## config.mk

```make
export PLATFORM = ihp-sg13g2
export DESIGN_NAME = counter_sweep_ctrl
export DESIGN_NICKNAME = d
export VERILOG_FILES = /design/src/rtl/counter_sweep_ctrl.sv
export SDC_FILE = /design/constraint.sdc
export NUM_CORES = 1
export LEC_CHECK = 0
export BUFFER_PORTS_ARGS = -buffer_cell sg13g2_buf_4
export CAP_MARGIN = 40
export CORE_AREA = 20 20 107 110
export DETAILED_ROUTE_END_ITERATION = 10
export DIE_AREA = 0 0 127 130
export GPL_TIMING_DRIVEN = 1
export HOLD_SLACK_MARGIN = 0.06
export PLACE_DENSITY_LB_ADDON = 0.12
export SLEW_MARGIN = 20
export SYNTH_ARGS = -nofsm -noshare
export SYNTH_HDL_FRONTEND = slang
export SYNTH_SLANG_ARGS = --single-unit
```

## constraint.sdc

```tcl
create_clock -name clk -period 2.6 [get_ports clk]
set_input_delay 0.13 -clock clk [delete_from_list [all_inputs] [get_ports clk]]
set_output_delay 0.13 -clock clk [all_outputs]
set_load 0.01 [all_outputs]
```

## src/rtl/counter_sweep_ctrl.sv

```systemverilog
// Sweep sequencer for the 8-bit up/down counter.
// Loads a start value, counts to a stop value, repeats the pass N times.
module counter_sweep_ctrl #(
   parameter int WIDTH  = 8,
   parameter int LOOP_W = 4
) (
   input  logic              clk,
   input  logic              rst,
   input  logic              start,
   input  logic              abort,
   input  logic [WIDTH-1:0]  cfg_start,
   input  logic [WIDTH-1:0]  cfg_stop,
   input  logic              cfg_dir,
   input  logic [LOOP_W-1:0] cfg_loops,
   input  logic [WIDTH-1:0]  count,
   output logic              mode,
   output logic              clr,
   output logic              ld,
   output logic [WIDTH-1:0]  d_in,
   output logic              busy,
   output logic              done,
   output logic [LOOP_W-1:0] pass_cnt
);

   typedef enum logic [2:0] {
      S_CLR,
      S_IDLE,
      S_LOAD,
      S_RUN,
      S_DONE
   } state_t;

   state_t state;
   state_t state_nx;

   logic [WIDTH-1:0]  start_r;
   logic [WIDTH-1:0]  stop_r;
   logic              dir_r;
   logic [LOOP_W-1:0] loops_r;

   logic              at_stop;
   logic [LOOP_W:0]   passes_eff;
   logic [LOOP_W:0]   passes_next;
   logic              last_pass;
   logic              accept;

   assign at_stop     = (count == stop_r);
   assign passes_eff  = (loops_r == '0) ? {{LOOP_W{1'b0}}, 1'b1}
                                        : {1'b0, loops_r};
   assign passes_next = {1'b0, pass_cnt} + {{LOOP_W{1'b0}}, 1'b1};
   assign last_pass   = (passes_next >= passes_eff);
   assign accept      = (state == S_IDLE) && start && !abort;

   // State register; reset and abort both funnel through CLR.
   always_ff @(posedge clk or posedge rst) begin
      if (rst) state <= S_CLR;
      else     state <= state_nx;
   end

   // Sweep configuration is captured once, when a sweep is accepted.
   always_ff @(posedge clk or posedge rst) begin
      if (rst) begin
         start_r <= '0;
         stop_r  <= '0;
         dir_r   <= 1'b0;
         loops_r <= '0;
      end else if (accept) begin
         start_r <= cfg_start;
         stop_r  <= cfg_stop;
         dir_r   <= cfg_dir;
         loops_r <= cfg_loops;
      end
   end

   // Completed-pass counter; cleared on abort, in CLR and on a new sweep.
   always_ff @(posedge clk or posedge rst) begin
      if (rst) begin
         pass_cnt <= '0;
      end else if (abort || state == S_CLR || accept) begin
         pass_cnt <= '0;
      end else if (state == S_RUN && at_stop) begin
         pass_cnt <= pass_cnt + 1'b1;
      end
   end

   // Next-state and counter-control decode; hold is ld=1 with d_in=count.
   always_comb begin
      state_nx = state;
      mode     = 1'b0;
      clr      = 1'b0;
      ld       = 1'b0;
      d_in     = '0;
      busy     = 1'b0;
      done     = 1'b0;
      unique case (state)
         S_CLR: begin
            clr      = 1'b1;
            state_nx = S_IDLE;
         end
         S_IDLE: begin
            ld   = 1'b1;
            d_in = count;
            if (start) state_nx = S_LOAD;
         end
         S_LOAD: begin
            ld       = 1'b1;
            d_in     = start_r;
            busy     = 1'b1;
            state_nx = S_RUN;
         end
         S_RUN: begin
            mode = dir_r;
            busy = 1'b1;
            if (at_stop) begin
               ld       = 1'b1;
               d_in     = count;
               state_nx = last_pass ? S_DONE : S_LOAD;
            end
         end
         S_DONE: begin
            done     = 1'b1;
            ld       = 1'b1;
            d_in     = count;
            state_nx = S_IDLE;
         end
         default: state_nx = S_CLR;
      endcase
      if (abort && state != S_CLR) state_nx = S_CLR;
   end

endmodule

```

# Yosys cells after proc, flatten, opt, wreduce, memory -nomap -nowiden
# Index checks and enable logic that the tools add are counted.
[totals]
elab_cells = 48
regBits = 28
[classes]
n_lt_le_gt_ge = 1
n_mux = 16
addsub = 2
n_eq_ne = 7
n_reduce_logical = 16
[op_table]
columns = ["operator", "n"]
rows = [
  ["8-bit case mux with 3 select lines", 1],
  ["3-bit 2-to-1 mux", 4],
  ["4-bit 2-to-1 mux", 3],
  ["3-bit case mux with 4 select lines", 1],
  ["8-bit == test", 1],
  ["8-bit 2-to-1 mux", 1],
  ["3-bit by 2-bit == test with 1-bit output (second input constant)", 2],
  ["3-bit by 2-bit != test with 1-bit output (second input constant)", 2],
  ["2-bit OR reduction", 3],
  ["4-bit by 1-bit adder with 5-bit output (second input constant)", 1],
  ["5-bit by 4-bit greater-or-equal comparator with 1-bit output", 1],
  ["1-bit 2-to-1 mux", 5],
  ["4-bit by 1-bit adder with 4-bit output (second input constant)", 1],
  ["1-bit logical AND", 4],
  ["4-bit zero test", 1],
  ["3-bit by 1-bit == test with 1-bit output (second input constant)", 1],
  ["3-bit == test (second input constant)", 1],
  ["3-bit zero test", 1],
  ["3-bit nonzero test", 1],
  ["3-bit OR reduction", 1],
  ["1-bit logical OR", 2],
  ["1-bit case mux with 2 select lines", 1],
  ["2-bit AND reduction", 1],
  ["2-bit nonzero test", 1],
  ["1-bit zero test", 1],
]

# Depth between registers and ports, before layout
# Gate-level depths: netlist of run 1.
[logic_depth]
depth_word = 7
mapped_depth = 7
depth_no_buf = 5

# Least setup slack after synthesis of run 1
# OpenSTA, ideal clock, no wires.
[synth_path]
kind = "register -> register"
from = "register stop_r[1]"
to = "register pass_cnt[1]"
arrival_ps = 869
slack_ps = 1607
setup_time_ps = 124
path_stages_with_launch = 7
synth_period_minus_slack_ps = 993
cell_sequence = "dfrbpq_1 > xor2_1 > nor4_2 > nand3_1 > buf_4 > or3_1 > a21oi_1"
[synth_between]
elab_chain_cells = 3
[synth_lines]
columns = ["item", "line", "rtl"]
rows = [
  ["start, declared", "37", "logic [WIDTH-1:0] stop_r;"],
  ["start signal, assigned", "69", "stop_r <= cfg_stop;"],
  ["8-bit == test", "47", "assign at_stop = (count == stop_r);"],
  ["1-bit logical AND", "81", "end else if (state == S_RUN && at_stop) begin"],
  ["2-bit nonzero test (no source line)", "-", ""],
  ["end signal, assigned", "82", "pass_cnt <= pass_cnt + 1'b1;"],
  ["end, declared", "22", "output logic [LOOP_W-1:0] pass_cnt"],
]
# Every way passes these cells.
# A chain may end at the register's enable or synchronous reset.

# Final worst setup path of run 1
[layout_path]
from = "register stop_r[2]"
to = "output d_in[6]"
[layout_between]
elab_chain_cells = 3
[layout_lines]
columns = ["item", "line", "rtl"]
rows = [
  ["8-bit == test", "47", ""],
  ["8-bit 2-to-1 mux", "114", "if (at_stop) begin"],
  ["8-bit case mux with 3 select lines", "95", "unique case (state)"],
  ["end, declared", "19", "output logic [WIDTH-1:0] d_in,"],
]
# Every way passes these cells.

==> reports/qor.yml, run 1 <==
status: "finished, final reports clean"
top_usage_layer: "Metal2"
drt_iter0_drc: 66
start_util_pct: 39.3
drt-pass1-iter-count: 4
worstMarginPinSlew_ns: 0.359
route.detailed.drc: 0
final_cells: 231
setup_viol: 0
hp-class: "in -> reg"
required_ns: 2.47
grt_setup_unrepaired: "no"
relSlewSlack_pct: 85.7
core_um2: 7510
syn_to_final_growth_pct: 27.2
final_cell_mix: "buf_4, dfrbpq_1, mux2_1, o21ai_1, buf_1"
clk_latency_ns: 0.20
synthTopCellsByArea: "dfrbpq_1, mux2_1, o21ai_1"
cts_buffers: 5
grt_pass1_wl_um: 10300
gp_congestion: 0.517
io_pins: 50
grt_pass1_vias: 1546
die_w_um: 127
globalRoute.totalOverflow: 0
cp_data_arrival_time_ns: 1.34
cts_tree: "done"
wirelength_um: 6520
p_total_mw: 1.65
p_leak_nw: 259
finalCriticalPeriod_ns: 1.47
cp_max_fo: 8
dieArea_um2: 16500
fin_crit_sh_pct: 56.4
clock_skew_ns: 0.00305
grtUsageTotal_pct: 5.58
n_antenna_cell: 0
grt_use_metal2_pct: 13.4
yosys.area.top_type_share_pct: 46.5
synth_seq_area_share_pct: 46.5
vias: 1409
io_buffers: 49
fanout_violations: 0
path_class: "reg -> out"
yosysWarnings: 1
yosysUniqueCellTypes: 29
dp_cells: 226
endpoint_kind: "output port"
use_metal3_pct: 9.31
clock_tree.root_cell: "buf_4"
drive_above_1_share_pct: 25.5
grt_max_degree: 9
clk_path_buf_depth: 2
pwr_density_cell_nw_per_um2: 441
clock_sinks: 28
crit_path_start_kind: "flop"
synth_area_um2: 2950
num_rows: 23
cts.htree.levels: 2
antenna_left: 0
tns_ns: 0
n_tap_cell: 0
cts-resized-gates: 0
cts_setup_buffers: 0
drv_cap: 0
fmax_ghz: 0.682
drv_slew: 0
via_per_inst: 6.10
clkSlewWorstSetupHoldPaths_ns: 0.05
avgSynthCellArea_um2: 17.4
synth_nets: 203
final_common_cell: "buf_4"
antenna_found_initial: 0
ir_worst_vdd_mv: 3.78
hpwl_um: 5320
cts_hold_buf: 0
yosysTopAreaCell: "dfrbpq_1"
fp.dieH_um: 130
synthCells: 170
metal4_usage_pct: 0.0278
nets: 266
wire_per_inst_um: 28.2
hold_viol_final: 0
synthFlopType: "dfrbpq_1"
ys_ff_latch: 28
synth_stat cells, drive strengths merged (5+ instances only):
library cell	instances
nor2	8
mux2	21
o21ai	20
a22oi	10
and2	10
buf	7
nand3	5
a21oi	9
inv	7
nand2	13
xor2	8
nor2b	5
dfrbpq	28
registers in the layout (all words and copies together) (netlist names):
signal    count
start_r       8
stop_r        8
dir_r         1
pass_cnt      4
state         3
loops_r       4
power by group:
| part | total [mW] | internal, mW | switching [mW] |
|---|---|---|---|
| registers | 0.906 | 0.821 | 0.0851 |
| clock network | 0.162 | 0.0713 | 0.0903 |
| logic | 0.586 | 0.326 | 0.260 |
critical path, stage by stage, from the launching register on:
cell and delay (ns):
dfrbpq_1 0.21, xor2_1 0.12, nor4_2 0.23, a21oi_2 0.12, buf_1 0.18, o21ai_1 0.15
buf_4 0.13
layout make-up:
| class | instances | area, µm² |
|---|---|---|
| Inverter | 7 | 38.1 |
| Fill cell | 437 | 3760 |
| Timing Repair Buffer | 63 | 813 |
| Sequential cell | 28 | 1370 |
| Clock buffer | 5 | 72.6 |
| Multi-Input combinational cell | 128 | 1460 |
final timing paths:
| check | startpoint | endpoint | slack (ns) | cells past startpoint |
|---|---|---|---|---|
| max | stop_r[2]$_DFFE_PP0P_ | d_in[6] | 1.13 | 6 |
| min reg2reg | start_r[1]$_DFFE_PP0P_ | start_r[1]$_DFFE_PP0P_ | 0.32 | 1 |
| min in group asynchronous | rst | start_r[3]$_DFFE_PP0P_ | 0.32 | 2 |
| max reg2reg | state[2]$_DFFE_PP0P_ | stop_r[0]$_DFFE_PP0P_ | 1.21 | 5 |
| min | cfg_start[1] | start_r[1]$_DFFE_PP0P_ | 0.12 | 2 |
| max in group asynchronous | rst | loops_r[2]$_DFFE_PP0P_ | 1.99 | 3 |
kinds of logic (layout without fill, tap and decap cells):
group	Yosys count	after routing	share of synthesized area (%)
and+or+nand+nor	56	56	17.9
AOI/OAI and AO/OA	42	42	14.1
DFF	28	28	46.5
muxes	21	21	13.0
buffers and inverters	14	75	4.06
xor gates and xnor gates	9	9	4.43
layer usage:
| layer | wire length (µm) | up-vias |
|---|---|---|
| Metal5 | 0 | - |
| Metal3 | 2960 | 32 |
| Metal1 | - | 746 |
| Metal2 | 3370 | 631 |
| Metal4 | 188 | 0 |
through the flow:
step	hold slack (ns)	cell area (µm²)	utilization [%]	worst slack (ns)
after floorplan	0.254	2950	-	1.61
after global placement	0.300	3680	49.0	1.28
after detailed placement	0.310	3680	49.0	1.21
after CTS	0.110	3750	50.0	1.08
after global routing	0.0994	3750	50.0	0.983
final	0.119	3750	50.0	1.13
Note: power is estimated with default switching activity, not from simulation.
==> run 2: changes to the inputs <==
==> constraint.sdc (replaced) <==
create_clock -name clk -period 1.2 [get_ports clk]
set_input_delay 0.06 -clock clk [delete_from_list [all_inputs] [get_ports clk]]
set_output_delay 0.06 -clock clk [all_outputs]
set_load 0.01 [all_outputs]
==> reports/qor.yml, run 2 (synthesized netlist as in run 1, its figures left out) <==
status: "finished with violations"
violations: "negative setup slack"
io_buffers: 49  # unchanged
n_tap_cell: 0  # unchanged
fmax_ghz: 0.797
antenna_left: 0  # unchanged
worstMarginPinSlew_ns: 0.264  # -0.0954 ns
cp_common_cell: "buf_2"
globalRoute.totalOverflow: 0  # unchanged
cts_buffers: 5  # unchanged
crit_path_start_kind: "flop"
clock_sinks: 28  # unchanged
p_leak_nw: 234  # -9.7%
worstReg2RegEnd: "pass_cnt[3]$_DFFE_PP0P_"
drt-pass1-iter-count: 4  # unchanged
fin_crit_sh_pct: 105
ir_worst_vdd_mv: 7.26  # +92%
io_pins: 50  # unchanged
num_rows: 23  # unchanged
setup_ws_ns: -0.0546  # -1.19 ns
nets: 301  # +13%
r2r_start: "stop_r[5]$_DFFE_PP0P_"
clkSlewWorstSetupHoldPaths_ns: 0.05  # about the same
grt_pass1_vias: 1556  # +0.65%
cp_max_fo: 6  # -2
drt_iter0_drc: 45  # -32%
cts_tree: "done"
worst_path_largest_cell_delay_ns: 0.20  # -0.03 ns
endpoint_kind: "flop"
via_per_inst: 5.84  # -4.3%
final_cell_mix: "buf_4, dfrbpq_1, dlygate4sd3_1"
clk_path_buf_depth: 2  # unchanged
fill_cells: 421  # -3.7%
fanout_violations: 0  # unchanged
relSlewSlack_pct: 89.5  # +3.8 points
whs_path_depth: 3  # +1
clock_tree.root_cell: "buf_4"
wirelength_um: 6710  # +2.9%
clock_skew_ns: 0.00718  # +0.00413 ns
clk_latency_ns: 0.20  # about the same
hold_ws_ns: 0.0837  # -0.0349 ns
grt_pass1_wl_um: 10100  # -1.6%
syn_to_final_growth_pct: 44.5
grt_setup_unrepaired: "yes"
wire_per_inst_um: 25.2  # -11%
gp_congestion: 0.525  # +1.5%
cp_data_arrival_time_ns: 1.34  # about the same
hp-class: "in -> reg"
vias: 1553  # +10%
dieArea_um2: 16500  # unchanged
tns_ns: -0.417  # -0.417 ns
pwr_density_cell_nw_per_um2: 871  # +98%
n_antenna_cell: 0  # unchanged
p_total_mw: 3.71  # +120%
hold_viol_final: 0  # unchanged
cp_cell_sequence: "xor2_1 -> nor4_2 -> buf_1 -> buf_2 -> nand3_1 -> buf_2 -> buf_8 -> o21ai_1 -> a21oi_1"
core_um2: 7510  # unchanged
cts.htree.levels: 2  # unchanged
drive_above_1_share_pct: 29.3  # +3.8 points
final_common_cell: "buf_4"
hold-path-endpoint: "state[2]$_DFFE_PP0P_"
path_class: "reg -> reg"
min_from: "abort"
start_util_pct: 39.3  # unchanged
r2r_slack_ns: -0.05  # -1.26 ns
die_w_um: 127  # unchanged
grt_max_degree: 9  # unchanged
antenna_found_initial: 0  # unchanged
final_core_util_pct: 56.8  # +6.8 points
grtUsageTotal_pct: 5.47  # -0.12 points
top_regs: "start_r x8, stop_r x8"
required_ns: 1.29  # -1.18 ns
drv_slew: 0  # unchanged
reg2regPathDepth: 9  # +4
cp_slowest_cell: "dfrbpq_2"
drv_cap: 0  # unchanged
setup_viol: 13  # +13
hpwl_um: 5230  # -1.8%
fp.dieH_um: 130  # unchanged
route.detailed.drc: 0  # unchanged
finalCriticalPeriod_ns: 1.25
-- run 2: cell count changes in the layout (fill, tap and decap cells not counted), sizes merged --
cell	previous run	this run
dlygate4sd3	0	21
buf	68	82
-- run 2: layout make-up --
cell class | count | area [µm²] | area share [%]
clock buffers | 5 | 72.6 | 1.70
inverters | 7 | 38.1 | 0.894
multi-input cells | 128 | 1490 | 34.9
flip-flops and latches | 28 | 1380 | 32.3
repair buffers | 98 | 1290 | 30.3
-- run 2: layer usage --
layer,wire length [µm],track usage [%],up-vias,share of wire [%]
Metal4,147,0,0,2.2
Metal1,-,-,816,-
Metal5,0,0,-,0
Metal3,2950,8.79,32,44
Metal2,3620,13.6,705,54
-- run 2: worst max-delay path by stage --
stage / from / end / slack, ns / cells after the start
4_1_cts: stop_r[5]$_DFFE_PP0P_ / d_in[3] / -0.04 / 6
5_1_grt: stop_r[5]$_DFFE_PP0P_ / d_in[3] / -0.1 / 6
3_5_place_dp: stop_r[1]$_DFFE_PP0P_ / pass_cnt[2]$_DFFE_PP0P_ / 0.05 / 6
2_1_floorplan: stop_r[1]$_DFFE_PP0P_ / pass_cnt[1]$_DFFE_PP0P_ / 0.21 / 6
6_report: stop_r[5]$_DFFE_PP0P_ / pass_cnt[3]$_DFFE_PP0P_ / -0.05 / 9
3_3_place_gp: state[0]$_DFFE_PP0P_ / start_r[3]$_DFFE_PP0P_ / 0.07 / 5
-- run 2: repair_timing --
action                     4_1_cts  5_1_grt
setup buffers                    5        3
setup endpoints to repair        9       16
pin swaps                        6        6
hold endpoints to repair        20        1
gates resized for setup          5       12
hold buffers                    20        1
-- run 2: power by group --
part / total, mW / internal (mW) / switching [mW]
Combinational: 1.39 / 0.799 / 0.588
Sequential: 1.97 / 1.78 / 0.182
Clock: 0.360 / 0.155 / 0.205
-- run 2: critical path, delay by kind of cell, from the launching register on --
kind                      cells  cell delay (ns)
AOI/OAI and AO/OA             2             0.15
xor gates and xnor gates      1             0.11
buffers and inverters         4             0.41
DFF                           1             0.20
and+or+nand+nor               2             0.28
-- run 2: metrics by stage --
step	setup WS, ns	area, µm²	cells
2_1_floorplan	0.207	2950	170
3_3_place_gp	0.0671	3730	232
3_5_place_dp	0.0451	3730	232
4_1_cts	-0.0436	4180	262
5_1_grt	-0.0980	4260	266
6_report	-0.0546	4260	266
==> run 3: changes to the inputs <==
--- a/config.mk
+++ b/config.mk
@@ -13,6 +13,7 @@
 export GPL_TIMING_DRIVEN = 1
 export HOLD_SLACK_MARGIN = 0.06
 export PLACE_DENSITY_LB_ADDON = 0.12
+export SKIP_CTS_REPAIR_TIMING = 1
 export SLEW_MARGIN = 20
 export SYNTH_ARGS = -nofsm -noshare
 export SYNTH_HDL_FRONTEND = slang
==> reports/qor.yml, run 3 (synthesized netlist as in run 1, its figures left out) <==
grt_setup_unrepaired: "yes"
ir_worst_vdd_mv: 7.38  # +1.6%
grtUsageTotal_pct: 5.31  # -0.16 points
syn_to_final_growth_pct: 41.7
cp_max_fo: 4  # -2
finalCriticalPeriod_ns: 1.27  # +0.0122 ns
clock_tree.root_cell: "buf_4"
status: "finished with violations"
fmax_ghz: 0.789  # -0.96%
clock_skew_ns: 0.00526  # -0.00192 ns
violations: "negative setup slack"
route.detailed.drc: 0  # unchanged
required_ns: 1.14  # -0.15 ns
drt-pass1-iter-count: 4  # unchanged
io_pins: 50  # unchanged
cts_buffers: 5  # unchanged
pwr_density_cell_nw_per_um2: 876  # +0.61%
drv_cap: 0  # unchanged
hpwl_um: 5230  # unchanged
fin_crit_sh_pct: 106  # +1.0 points
p_total_mw: 3.66  # -1.4%
grt_pass1_vias: 1463  # -6.0%
gp_congestion: 0.525  # unchanged
start_util_pct: 39.3  # unchanged
pre_cts_slack_ns: 0.0451  # unchanged
clk_latency_ns: 0.20  # about the same
die_w_um: 127  # unchanged
fp.dieH_um: 130  # unchanged
num_rows: 23  # unchanged
wirelength_um: 6470  # -3.6%
hp-class: "in -> reg"
grt_max_degree: 9  # unchanged
drive_above_1_share_pct: 27.3  # -2.0 points
io_buffers: 49  # unchanged
grt_pass1_wl_um: 9660  # -4.4%
fanout_violations: 0  # unchanged
wire_per_inst_um: 24.9  # -1.3%
path_class: "reg -> out"
clkSlewWorstSetupHoldPaths_ns: 0.05  # about the same
relSlewSlack_pct: 89.1  # -0.34 points
path_buf_inv: 2  # -2
cp_data_arrival_time_ns: 1.21  # -0.13 ns
final_cell_mix: "buf_4, dfrbpq_1, dlygate4sd3_1"
vias: 1497  # -3.6%
n_tap_cell: 0  # unchanged
globalRoute.totalOverflow: 0  # unchanged
cp_slowest_cell: "nor4_2"
cts.htree.levels: 2  # unchanged
cp_cell_sequence: "xor2_1 -> nor4_2 -> a21oi_2 -> buf_2 -> o21ai_1 -> buf_4"
endpoint_kind: "output port"
worst_path_largest_cell_delay_ns: 0.22  # +0.02 ns
setup_ws_ns: -0.0668  # -0.0122 ns
n_antenna_cell: 0  # unchanged
clk_path_buf_depth: 2  # unchanged
antenna_found_initial: 0  # unchanged
clock_sinks: 28  # unchanged
dieArea_um2: 16500  # unchanged
final_cells: 260  # -2.3%
drt_iter0_drc: 39  # -13%
cts_tree: "done"
final_common_cell: "buf_4"
crit_path_start_kind: "flop"
crit_family: "compound AO/OA/AOI/OAI gates"
fill_cells: 424  # +0.71%
hold_viol_final: 0  # unchanged
via_per_inst: 5.76  # -1.4%
dp_cells: 232  # unchanged
worstMarginPinSlew_ns: 0.273  # +0.00850 ns
setup_viol: 9  # -4
p_leak_nw: 238  # +2.0%
nets: 295  # -2.0%
top_regs: "start_r x8, stop_r x8"
drv_slew: 0  # unchanged
core_um2: 7510  # unchanged
antenna_left: 0  # unchanged
[run 3: cell count changes in the layout (fill, tap and decap cells not counted), sizes merged]
cell,change
buf,-6
[run 3: final timing paths]
| check | start | to | slack (ns) | cells past startpoint |
|---|---|---|---|---|
| max in group asynchronous | rst | pass_cnt[1]$_DFFE_PP0P_ | 0.72 | 3 |
| worst max-delay path | stop_r[5]$_DFFE_PP0P_ | d_in[6] | -0.07 | 6 |
| min in group asynchronous | rst | start_r[3]$_DFFE_PP0P_ | 0.17 | 2 |
| worst max register to register | stop_r[5]$_DFFE_PP0P_ | pass_cnt[3]$_DFFE_PP0P_ | 0.06 | 7 |
| worst min register to register | start_r[0]$_DFFE_PP0P_ | start_r[0]$_DFFE_PP0P_ | 0.32 | 1 |
| worst min-delay path | abort | state[2]$_DFFE_PP0P_ | 0.08 | 3 |
[run 3: area by class of cell]
class / instances / area (µm²) / share of cell area (%)
Multi-Input combinational cell: 128 / 1470 / 35.1
Sequential cell: 28 / 1380 / 32.9
Inverter: 7 / 38.1 / 0.911
Clock buffer: 5 / 72.6 / 1.74
Timing Repair Buffer: 92 / 1230 / 29.4
[run 3: metal layers]
| layer | vias to the layer above | track usage [%] | wire, µm |
|---|---|---|---|
| Metal2 | 664 | 12.8 | 3500 |
| Metal5 | - | 0 | 0 |
| Metal4 | 0 | 0 | 100 |
| Metal1 | 805 | - | - |
| Metal3 | 28 | 8.81 | 2870 |
[run 3: worst reg2reg max path: stages, from the launching register on]
cell and delay [ns]:
dfrbpq_2 0.20, xor2_1 0.11, nor4_2 0.22, nand3_1 0.13
buf_2 0.12, buf_1 0.09, o21ai_1 0.09, a21oi_1 0.07
[run 3: power by group]
| part | switching [mW] | total [mW] | internal (mW) |
|---|---|---|---|
| combinational | 0.569 | 1.34 | 0.775 |
| clock | 0.198 | 0.353 | 0.154 |
| sequential | 0.181 | 1.97 | 1.79 |
[run 3: metrics by stage]
stage                     cell area, µm²  utilization [%]  TNS [ns]  hold WS, ns
after CTS                           3800             50.6    -0.882       0.0393
after detailed placement            3730             49.7         0        0.257
final                               4180             55.7    -0.479       0.0827
after global placement              3730             49.7         0        0.256
after global routing                4180             55.7     -1.12       0.0662
after floorplan                     2950                -         0        0.184
